<file path="config.mk">
export PLATFORM = asap7
export DESIGN_NAME = tea_decrypt_iter
export DESIGN_NICKNAME = d
export VERILOG_FILES = /design/src/rtl/tea_pkg.sv /design/src/rtl/tea_round_dec.sv /design/src/rtl/tea_decrypt_iter.sv
export SDC_FILE = /design/constraint.sdc
export NUM_CORES = 1
export LEC_CHECK = 0
export ABC_AREA = 1
export BUFFER_PORTS_ARGS = -buffer_cell BUFx3_ASAP7_75t_R
export CAP_MARGIN = 20
export CORE_MARGIN = 2.5
export CORE_UTILIZATION = 40
export CORNER = TC
export CTS_BUF_LIST = BUFx2_ASAP7_75t_R
export CTS_CLUSTER_DIAMETER = 10
export CTS_CLUSTER_SIZE = 20
export DETAILED_ROUTE_END_ITERATION = 10
export GPL_TIMING_DRIVEN = 0
export PLACE_DENSITY_LB_ADDON = 0.08
export SYNTH_ARGS = -nofsm -noshare
export SYNTH_HDL_FRONTEND = slang
export SYNTH_SLANG_ARGS = --single-unit
</file>
<file path="constraint.sdc">
# times in ps, capacitances in fF
create_clock -name clk -period 2860 [get_ports clk]
set_clock_uncertainty 10 [all_clocks]
set_input_delay 286 -clock clk [delete_from_list [all_inputs] [get_ports clk]]
set_output_delay 286 -clock clk [all_outputs]
set_load 5 [all_outputs]
</file>
<file path="src/rtl/tea_pkg.sv">
// Shared TEA definitions: constants, the round function and the
// little-endian word byte-swap helpers used at the block boundary.
package tea_pkg;

  localparam logic [31:0] DEF_DELTA  = 32'h9E3779B9;
  localparam int          DEF_ROUNDS = 32;

  typedef enum logic [1:0] {IDLE, RUN, DONE} state_t;

  function automatic logic [31:0] tea_f(input logic [31:0] x, input logic [31:0] ka,
                                        input logic [31:0] kb, input logic [31:0] s);
    return ((x << 4) + ka) ^ (x + s) ^ ((x >> 5) + kb);
  endfunction

  function automatic logic [31:0] byteswap32(input logic [31:0] x);
    return {x[7:0], x[15:8], x[23:16], x[31:24]};
  endfunction

  function automatic logic [63:0] le32_blocks64(input logic [63:0] d);
    return {byteswap32(d[63:32]), byteswap32(d[31:0])};
  endfunction

  function automatic logic [127:0] le32_blocks128(input logic [127:0] d);
    return {byteswap32(d[127:96]), byteswap32(d[95:64]),
            byteswap32(d[63:32]),  byteswap32(d[31:0])};
  endfunction

endpackage

</file>
<file path="src/rtl/tea_round_dec.sv">
// One combinational TEA decryption round on host-order words:
// {v0,v1} and {k0,k1,k2,k3} packed MSW first.
module tea_round_dec
  import tea_pkg::*;
#(
  parameter logic [31:0] DELTA = DEF_DELTA
) (
  input  logic [63:0]  v,
  input  logic [127:0] key,
  input  logic [31:0]  sum,
  output logic [63:0]  v_next,
  output logic [31:0]  sum_next
);

  logic [31:0] v0_n, v1_n;

  // v1 is undone first because encryption updates it last.
  assign v1_n     = v[31:0]  - tea_f(v[63:32], key[63:32],  key[31:0],  sum);
  assign v0_n     = v[63:32] - tea_f(v1_n,     key[127:96], key[95:64], sum);
  assign v_next   = {v0_n, v1_n};
  assign sum_next = sum - DELTA;

endmodule

</file>
<file path="src/rtl/tea_decrypt_iter.sv">
// Iterative TEA decryption: one round per clock, valid/ready on both sides,
// 128-bit key written as two 64-bit halves.
module tea_decrypt_iter
  import tea_pkg::*;
#(
  parameter int          ROUNDS = DEF_ROUNDS,
  parameter logic [31:0] DELTA  = DEF_DELTA
) (
  input  logic        clk,
  input  logic        rst,
  input  logic [63:0] key_in,
  input  logic        key_wr,
  input  logic        key_half,
  output logic        key_valid,
  input  logic        in_valid,
  output logic        in_ready,
  input  logic [63:0] in_data,
  output logic        out_valid,
  input  logic        out_ready,
  output logic [63:0] out_data,
  output logic        busy
);

  localparam int          CW   = $clog2(ROUNDS + 1);
  localparam logic [31:0] SUM0 = 32'(ROUNDS) * DELTA;

  state_t         state, state_nx;
  logic [127:0]   key_q, wkey;
  logic           hi_set, lo_set;
  logic [63:0]    v, v_nx;
  logic [31:0]    sum, sum_nx;
  logic [CW-1:0]  cnt;
  logic           accept, last;

  tea_round_dec #(.DELTA(DELTA)) u_round (
    .v        (v),
    .key      (wkey),
    .sum      (sum),
    .v_next   (v_nx),
    .sum_next (sum_nx)
  );

  assign key_valid = hi_set & lo_set;
  assign in_ready  = (state == IDLE) & key_valid;
  assign out_valid = (state == DONE);
  assign busy      = (state != IDLE);
  assign accept    = in_valid & in_ready;
  assign last      = (cnt == CW'(ROUNDS - 1));

  always_comb begin
    state_nx = state;
    case (state)
      IDLE:    if (accept)    state_nx = RUN;
      RUN:     if (last)      state_nx = DONE;
      DONE:    if (out_ready) state_nx = IDLE;
      default:                state_nx = IDLE;
    endcase
  end

  always_ff @(posedge clk) begin
    if (rst) begin
      state    <= IDLE;
      key_q    <= '0;
      wkey     <= '0;
      hi_set   <= 1'b0;
      lo_set   <= 1'b0;
      v        <= '0;
      sum      <= '0;
      cnt      <= '0;
      out_data <= '0;
    end else begin
      state <= state_nx;
      if (key_wr) begin
        if (key_half) begin
          key_q[127:64] <= key_in;
          hi_set        <= 1'b1;
        end else begin
          key_q[63:0]   <= key_in;
          lo_set        <= 1'b1;
        end
      end
      // Working key is the pre-edge key_q, so a same-cycle write hits the next block only.
      if (accept) begin
        v    <= le32_blocks64(in_data);
        wkey <= le32_blocks128(key_q);
        sum  <= SUM0;
        cnt  <= '0;
      end
      if (state == RUN) begin
        v   <= v_nx;
        sum <= sum_nx;
        cnt <= cnt + 1'b1;
        if (last) out_data <= le32_blocks64(v_nx);
      end
    end
  end

endmodule

</file>
==> flow_summary.yaml, run 1 <==
detailed_routing:
  route.vias.total: 54250
  drtIter0Drc: 776
  drc_errors: 0
  routed_wl_mm: 25.0
  wl_per_cell_um: 3.83
  detail_route.vias_per_cell: 8.32
  detail-route-antenna-nets: 0
  tritonroute_pass_1_iters: 4
outcome:
  run_status: "finished clean"
place:
  port_buf_inserts: 200
  placed_area_um2: 694
  post-place-cells: 6456
  gp_congestion: 0.672
  place_worst_setup_slack_ps: 1592
  dp.final_hpwl_mm: 21.7
sta:
  timing_hold_violations_final: 0
  worst_slew_pin_slew_ps: 235
  fin_tns_setup_ps: 0
  clock.fmax_mhz: 762
  max_slew_margin: 0.266
  hold_ws_ps: 40.2
  setup_repair_after_global_routing_missed_its_margin: "no"
  final-max-slew-violation-count: 0
  setup_slack_after_layout_ps: 1548
  final_min_period_over_clock_period: 0.459
  minimum_clock_period_ps: 1312
  finalSetupViolations: 0
clocking:
  h_tree_levels: 2
  clk_root_buffer_cell: "BUFx2"
  cts_num_sinks: 426
  cts-resized-gates: 0
  cts.reportedPaths.clkPinSlew_ps: 66
  cts_buffers: 40
  cts_buffer_depth: 3
  latest_clock_arrival_within_the_worst_skew_pair_ps: 143
  post_cts.repair.setup_buffers: 0
  clock_tree_from_tritoncts: "built"
  holdBufCountCts: 0
setup_path:
  critical_path_required_ps: 2970
  cp_max_fo: 10
  cell_with_the_largest_stage_delay_on_the_worst_path: "FAx1"
  critical-path-max-stage-delay_ps: 87
  timing.critical_path.to_type: "register"
  critPathLaunchType: "register"
  crit_type: "register to register"
  arrival_time_at_the_worst_endpoint_ps: 1421
die:
  top_level_ports: 202
  core_region_area_um2: 1650
  dieArea_um2: 2100
  dieWidth_um: 45.8
  overall_die_height_um: 45.8
  start_util: 0.404
  floorplan.rows: 150
final_layout:
  flow.area_growth_from_synthesis_pct: 5.52
  final_net_count: 6269
  seqCellArea_um2: 124
  finalNonFillerCells: 6521
  mostFrequentLayoutCell: "INVx1"
  post_route_cells_drive_above_1_share: 0.265
  design_area_um2: 703
  fillers: 8945
  multiInputGateArea_um2: 486
  postLayoutCoreUtil: 0.426
  antenna_cells_inserted: 0
  layout_common_cells: "838 x INVx1, 728 x AOI21x1, 676 x NAND2x1, 648 x NOR2x1, 632 x OAI21x1"
power_and_ir_drop:
  total_power_mw: 1.91
  irDropWorstVdd_uv: 1240
  leakage_nw: 668
  powerDensity_nw_per_um2: 2710
grt:
  global_route.usage.total: 0.137
  grt_start_max_net_pins: 21
  grt_pass1_wl_mm: 33.3
  grt-ovfl-total: 0
  grt_pass1_vias: 45859
logic_synthesis:
  synth_compound_gate_area_share: 0.357
  netlist-cell-type-count: 41
  ys_seq_elements: 426
  sequential_to_total_area_share_from_yosys_stat: 0.187
  combinational_family_with_the_most_area_after_synthesis: "compound AO/OA/AOI/OAI gates"
  syn_area_um2: 666
  synthSimpleGateAreaFrac: 0.257
  synth_cells: 5880
  synth-async-reset-ratio: 0
  synth_flop_cell: "DFFHQNx1"
  avgSynthCellArea_um2: 0.113
  synthAdderAreaFrac: 0.00990
  synth_xor_area_frac: 0.105
  synth_fp_nets: 6027
  yosys_warnings: 1
job:
  max-cap-violations: 0
min_path:
  worstHoldPathType: "register to register"
## cell usage after synthesis (6+ instances only)
library cell | count | area share
INVx1 | 838 | 0.055
AOI21x1 | 728 | 0.13
NAND2x1 | 676 | 0.089
NOR2x1 | 648 | 0.085
OAI21x1 | 632 | 0.11
DFFHQNx1 | 426 | 0.19
OA21x2 | 401 | 0.061
XOR2x2 | 332 | 0.080
AO21x1 | 210 | 0.028
BUFx2 | 196 | 0.021
NAND3x1 | 142 | 0.034
AND2x2 | 124 | 0.016
XNOR2x2 | 103 | 0.025
OA211x2 | 73 | 0.013
NOR3x1 | 69 | 0.017
AO32x1 | 61 | 0.011
AND3x1 | 33 | 0.0043
MAJx2 | 30 | 0.0059
BUFx3 | 21 | 0.0028
NOR2x2 | 19 | 0.0042
INVx2 | 18 | 0.0016
NAND2x2 | 16 | 0.0035
OR3x1 | 15 | 0.0020
FAx1 | 13 | 0.0040
AOI22x1 | 10 | 0.0022
BUFx4f | 8 | 0.0014
BUFx6f | 8 | 0.0018
OR2x2 | 7 | 0.00092
AO221x1 | 6 | 0.0013
## power by group
group	total [mW]	leakage, nW	switching, mW	internal, mW
Clock	0.0991	6.80	0.0772	0.0219
Sequential	0.190	94.2	0.00557	0.185
Combinational	1.62	567	1.04	0.578
Total	1.91	668	1.12	0.784
## cell families after synthesis
kind of cell    count (synthesis)
buf+inv                      1090
fa+ha+maj                      43
xor+xnor                      437
simple gates                 1753
flops                         426
compound gates               2131
## worst paths after layout
kind,slack [ps],endpoint,from,depth (start not counted)
worst max-delay path,1548,out_data[39]$_SDFFE_PP0P_,v[38]$_SDFFE_PP0P_,36
worst min-delay path,40,key_q[71]$_SDFFE_PP0P_,key_q[71]$_SDFFE_PP0P_,1
worst max register to register,1548,out_data[39]$_SDFFE_PP0P_,v[38]$_SDFFE_PP0P_,36
worst min register to register,40,key_q[71]$_SDFFE_PP0P_,key_q[71]$_SDFFE_PP0P_,1
## worst max-delay path: cells and delay by family, from the launching register on
family / cells / cell delay, ps
simple gates: 14 / 387
compound gates: 11 / 317
fa+ha+maj: 3 / 190
buf+inv: 5 / 159
xor+xnor: 3 / 122
flops: 1 / 83
## layout make-up
class                           count  share of cell area
Sequential cell                   426               0.177
Multi-Input combinational cell   4364               0.691
Tap cell                          376              0.0156
Inverter                          856              0.0537
Clock buffer                       41             0.00425
Buffer                            234              0.0263
Timing Repair Buffer              200              0.0249
Clock inverter                     24             0.00753
## per-layer routing
layer / routed length (um) / vias to the layer above / track usage
M4: 2910 / 314 / 0.0602
M1: - / 19680 / -
M7: 0 / - / 0
M5: 578 / 0 / 0.0199
M3: 11300 / 3206 / 0.266
M6: 0 / 0 / 0
M2: 10100 / 31050 / 0.319
## state kept, by name, indices dropped and copies added (netlist names)
name,flops
key_q,128
wkey,128
out_data,64
v,64
sum,32
cnt,6
state,2
hi_set,1
lo_set,1
(Power assumes the default switching activity.)
==> run 2, diff against run 1 <==
clock period = 1110 ps   (was 2860 ps; I/O delays follow)
==> flow_summary.yaml, run 2 (same netlist as run 1, synthesis figures left out) <==
setup_path:
  r2r_slack_ps: 21
  arrival_time_at_the_worst_endpoint_ps: 1200
  reg2reg_depth: 37
  crit_top_cell: "NAND2x1"
  worstReg2RegStart: "v[43]$_SDFFE_PP0P_"
  timing.critical_path.to_type: "register"
  cell_with_the_largest_stage_delay_on_the_worst_path: "DFFHQNx1"
  critPathLaunchType: "register"
  crit_type: "register to register"
  endpoint_of_the_lowest_slack_register_to_register_path: "out_data[39]$_SDFFE_PP0P_"
  cp_max_fo: 10
  critical_path_required_ps: 1221
  critical-path-max-stage-delay_ps: 82
place:
  post-place-cells: 6456
  gp_congestion: 0.672
  place_worst_setup_slack_ps: -158
  port_buf_inserts: 200
  placed_area_um2: 694
  dp.final_hpwl_mm: 21.7
detailed_routing:
  detail-route-antenna-nets: 0
  routed_wl_mm: 25.3
  detail_route.vias_per_cell: 8.00
  tritonroute_pass_1_iters: 4
  route.vias.total: 56101
  drc_errors: 0
  wl_per_cell_um: 3.60
  drtIter0Drc: 816
die:
  floorplan.rows: 150
  dieArea_um2: 2100
  overall_die_height_um: 45.8
  dieWidth_um: 45.8
  core_region_area_um2: 1650
  top_level_ports: 202
  start_util: 0.404
job:
  max-cap-violations: 0
min_path:
  worstHoldPathType: "input port to register"
  worst_hold_start: "in_data[6]"
  min_delay_worst_endpoint: "v[30]$_SDFFE_PP0P_"
  worst_hold_path.num_cells: 4
clocking:
  cts_buffer_depth: 3
  cts_buffers: 40
  latest_clock_arrival_within_the_worst_skew_pair_ps: 144
  cts_num_sinks: 426
  h_tree_levels: 2
  cts.reportedPaths.clkPinSlew_ps: 60
  clock_tree_from_tritoncts: "built"
  clk_root_buffer_cell: "BUFx2"
final_layout:
  mostFrequentLayoutCell: "INVx1"
  layout_common_cells: "827 x INVx1, 728 x AOI21x1, 642 x NAND2x1, 632 x OAI21x1, 609 x NOR2x1"
  largestRegisters: "key_q: 128 flops, wkey: 128 flops"
  design_area_um2: 748
  antenna_cells_inserted: 0
  postLayoutCoreUtil: 0.454
  finalNonFillerCells: 7016
  multiInputGateArea_um2: 491
  final_net_count: 6764
  flow.area_growth_from_synthesis_pct: 12.4
  post_route_cells_drive_above_1_share: 0.334
  seqCellArea_um2: 124
  fillers: 9046
sta:
  final-max-slew-violation-count: 0
  finalSetupViolations: 0
  clock.fmax_mhz: 918
  setup_repair_after_global_routing_missed_its_margin: "yes"
  final_min_period_over_clock_period: 0.981
  timing_hold_violations_final: 0
  hold_ws_ps: 19.0
  max_slew_margin: 0.579
  minimum_clock_period_ps: 1089
  fin_tns_setup_ps: 0
  setup_slack_after_layout_ps: 20.9
  worst_slew_pin_slew_ps: 135
power_and_ir_drop:
  leakage_nw: 729
  total_power_mw: 5.17
  powerDensity_nw_per_um2: 6900
  irDropWorstVdd_uv: 3210
grt:
  grt_pass1_vias: 47580
  grt_pass1_wl_mm: 33.8
  global_route.usage.total: 0.138
  grt-ovfl-total: 0
  grt_start_max_net_pins: 21
outcome:
  run_status: "finished clean"
==> run 2: cell types whose count changed in the layout (fill, tap and decap cells not counted), sizes merged <==
cell / previous run / this run
BUF: 475 / 970
==> run 2: layout make-up <==
cell class / count / share of cell area
buffer: 234 / 0.0249
clock inverter: 24 / 0.00707
tap: 376 / 0.0146
timing repair buffer: 695 / 0.0763
multi-input combinational: 4364 / 0.656
inverter: 856 / 0.0507
sequential: 426 / 0.166
clock buffer: 41 / 0.00399
==> run 2: worst max-delay path by stage <==
stage	from	endpoint	slack, ps	depth (start not counted)
final	v[43]$_SDFFE_PP0P_	out_data[39]$_SDFFE_PP0P_	21	37
after global routing	wkey[0]$_SDFFE_PP0P_	v[55]$_SDFFE_PP0P_	-4	34
after CTS	v[32]$_SDFFE_PP0P_	v[55]$_SDFFE_PP0P_	-8	35
after detailed placement	v[38]$_SDFFE_PP0P_	v[55]$_SDFFE_PP0P_	-158	33
after global placement	v[38]$_SDFFE_PP0P_	v[57]$_SDFFE_PP0P_	-157	35
after floorplan	v[38]$_SDFFE_PP0P_	v[57]$_SDFFE_PP0P_	27	36
==> run 2: report_power, final <==
part	switching, mW	total, mW	internal, mW	leakage (nW)
logic	2.76	4.42	1.66	627
registers	0.0139	0.490	0.476	94.4
clock network	0.199	0.255	0.0564	6.80
==> run 2: critical path, delay by kind of cell, from the launching register on <==
kind / cells / cell delay, ps
buffers and inverters: 5 / 123
XOR/XNOR: 5 / 189
AND/OR/NAND/NOR: 20 / 470
AO/OA/AOI/OAI: 7 / 173
flip-flops: 1 / 82
==> run 2: layer usage <==
| metal | routed length [um] | GRT usage |
|---|---|---|
| M2 | 10100 | 0.321 |
| M3 | 11500 | 0.270 |
| M4 | 3010 | 0.0600 |
| M5 | 636 | 0.0218 |
| M6 | 3 | 0 |
| M7 | 0 | 0 |
==> run 2: repair_timing <==
action | 4_1_cts | 5_1_grt
pin swaps | 50 | 84
setup buffers | 62 | 91
setup endpoints to repair | 34 | 23
resized for setup | 45 | 65
endpoints found under the hold margin | 164 | 81
hold buffers | 266 | 76
==> run 3, diff against run 2 <==
PLACE_DENSITY_LB_ADDON = default   (was 0.08)
==> flow_summary.yaml, run 3 (same netlist as run 1, synthesis figures left out) <==
setup_path:
  cp_max_fo: 10
  startpoint: "v[43]$_SDFFE_PP0P_"
  arrival_time_at_the_worst_endpoint_ps: 1206
  r2r_slack_ps: 8
  cell_with_the_largest_stage_delay_on_the_worst_path: "DFFHQNx1"
  timing.critical_path.to_type: "register"
  critical_path_required_ps: 1214
  worstReg2RegStart: "v[43]$_SDFFE_PP0P_"
  crit_path_end: "v[55]$_SDFFE_PP0P_"
  critical-path-max-stage-delay_ps: 80
  reg2reg_depth: 36
  crit_type: "register to register"
  critPathLaunchType: "register"
  endpoint_of_the_lowest_slack_register_to_register_path: "v[55]$_SDFFE_PP0P_"
power_and_ir_drop:
  leakage_nw: 733
  irDropWorstVdd_uv: 3530
  powerDensity_nw_per_um2: 7010
clocking:
  cts_num_sinks: 426
  cts_buffers: 39
  h_tree_levels: 2
  clock_tree_from_tritoncts: "built"
  cts.reportedPaths.clkPinSlew_ps: 65
  clk_root_buffer_cell: "BUFx2"
  cts_buffer_depth: 3
  latest_clock_arrival_within_the_worst_skew_pair_ps: 136
place:
  place_worst_setup_slack_ps: -148
  dp.final_hpwl_mm: 20.6
  gp_congestion: 0.691
  port_buf_inserts: 200
  placed_area_um2: 694
detailed_routing:
  drtIter0Drc: 964
  tritonroute_pass_1_iters: 4
  detail_route.vias_per_cell: 8.03
  detail-route-antenna-nets: 0
  routed_wl_mm: 24.0
  wl_per_cell_um: 3.41
  route.vias.total: 56382
  drc_errors: 0
sta:
  finalSetupViolations: 0
  minimum_clock_period_ps: 1102
  timing_hold_violations_final: 0
  final_min_period_over_clock_period: 0.993
  final-max-slew-violation-count: 0
  max_slew_margin: 0.574
  fin_tns_setup_ps: 0
  worst_slew_pin_slew_ps: 136
  hold_ws_ps: 17.8
  setup_slack_after_layout_ps: 7.84
  clock.fmax_mhz: 907
min_path:
  worst_hold_start: "in_data[16]"
  worst_hold_path.num_cells: 4
  worstHoldPathType: "input port to register"
final_layout:
  mostFrequentLayoutCell: "INVx1"
  layout_common_cells: "824 x INVx1, 728 x AOI21x1, 633 x NAND2x1, 632 x OAI21x1, 615 x NOR2x1"
  design_area_um2: 749
  largestRegisters: "key_q: 128 flops, wkey: 128 flops"
  antenna_cells_inserted: 0
  final_net_count: 6772
  postLayoutCoreUtil: 0.454
  post_route_cells_drive_above_1_share: 0.336
  flow.area_growth_from_synthesis_pct: 12.5
die:
  overall_die_height_um: 45.8
  start_util: 0.404
  top_level_ports: 202
  core_region_area_um2: 1650
  dieWidth_um: 45.8
  dieArea_um2: 2100
  floorplan.rows: 150
grt:
  grt-ovfl-total: 0
  grt_pass1_wl_mm: 32.1
  global_route.usage.total: 0.130
  grt_start_max_net_pins: 21
  grt_pass1_vias: 47305
outcome:
  run_status: "finished clean"
job:
  max-cap-violations: 0
run 3: changes by cell type in the layout (fill, tap and decap cells not counted), moves of 5 or more:
| cell | delta |
|---|---|
| BUFx3 | +61 |
| BUFx2 | -50 |
| NAND2x1 | -9 |
| NAND2x2 | +9 |
| NOR2x1 | +6 |
| NOR2x2 | -6 |
| INVx2 | +5 |
run 3: repair_timing:
action	CTS	global route
setup buffers	76	137
pin swaps	60	148
hold buffers	229	62
hold endpoints to repair	164	66
endpoints found under the setup margin	33	23
gates resized for setup	44	71
run 3: per-layer routing:
layer / global-route usage / vias to the layer above / routed length, um
M6: 0 / 2 / 3
M5: 0.0263 / 8 / 762
M3: 0.256 / 3791 / 11100
M7: 0.000629 / - / 13
M4: 0.0622 / 415 / 3290
M2: 0.286 / 31492 / 8820
M1: - / 20674 / -
run 3: how the worst min path moves through the flow:
| stage | end | slack (ps) |
|---|---|---|
| CTS | key_q[72]$_SDFFE_PP0P_ | 0.01 |
| finish | v[8]$_SDFFE_PP0P_ | 18 |
| floorplan | key_q[122]$_SDFFE_PP0P_ | 40 |
| detailed placement | key_q[120]$_SDFFE_PP0P_ | 42 |
| global placement | key_q[120]$_SDFFE_PP0P_ | 42 |
| global route | v[8]$_SDFFE_PP0P_ | 0.1 |
run 3: worst max-delay path: cells and delay by family (launching register included):
family                    cells  cell delay [ps]
and+or+nand+nor              15              395
xor gates and xnor gates      3              115
AOI/OAI and AO/OA            13              335
DFF                           1               80
buffers and inverters         5              124
run 3: cell type report:
cell class	instances	area (um2)
plain buffers	234	18.6
clock buffers	42	3.06
clock inverters	22	4.26
fillers	8654	900
inverters	856	37.9
multi-input cells	4364	491
flip-flops and latches	426	124
well taps	376	11.0
repair buffers	704	58.6
run 3: report_power, final:
group,switching [mW],internal [mW]
registers,0.0139,0.476
clock network,0.191,0.0551
logic,2.76,1.75
run 3: metrics by stage:
step	std cells	total power, mW
floorplan	5880	4.04
global placement	6456	4.53
detailed placement	6456	4.55
CTS	6825	4.96
global route	7024	5.39
finish	7024	5.25
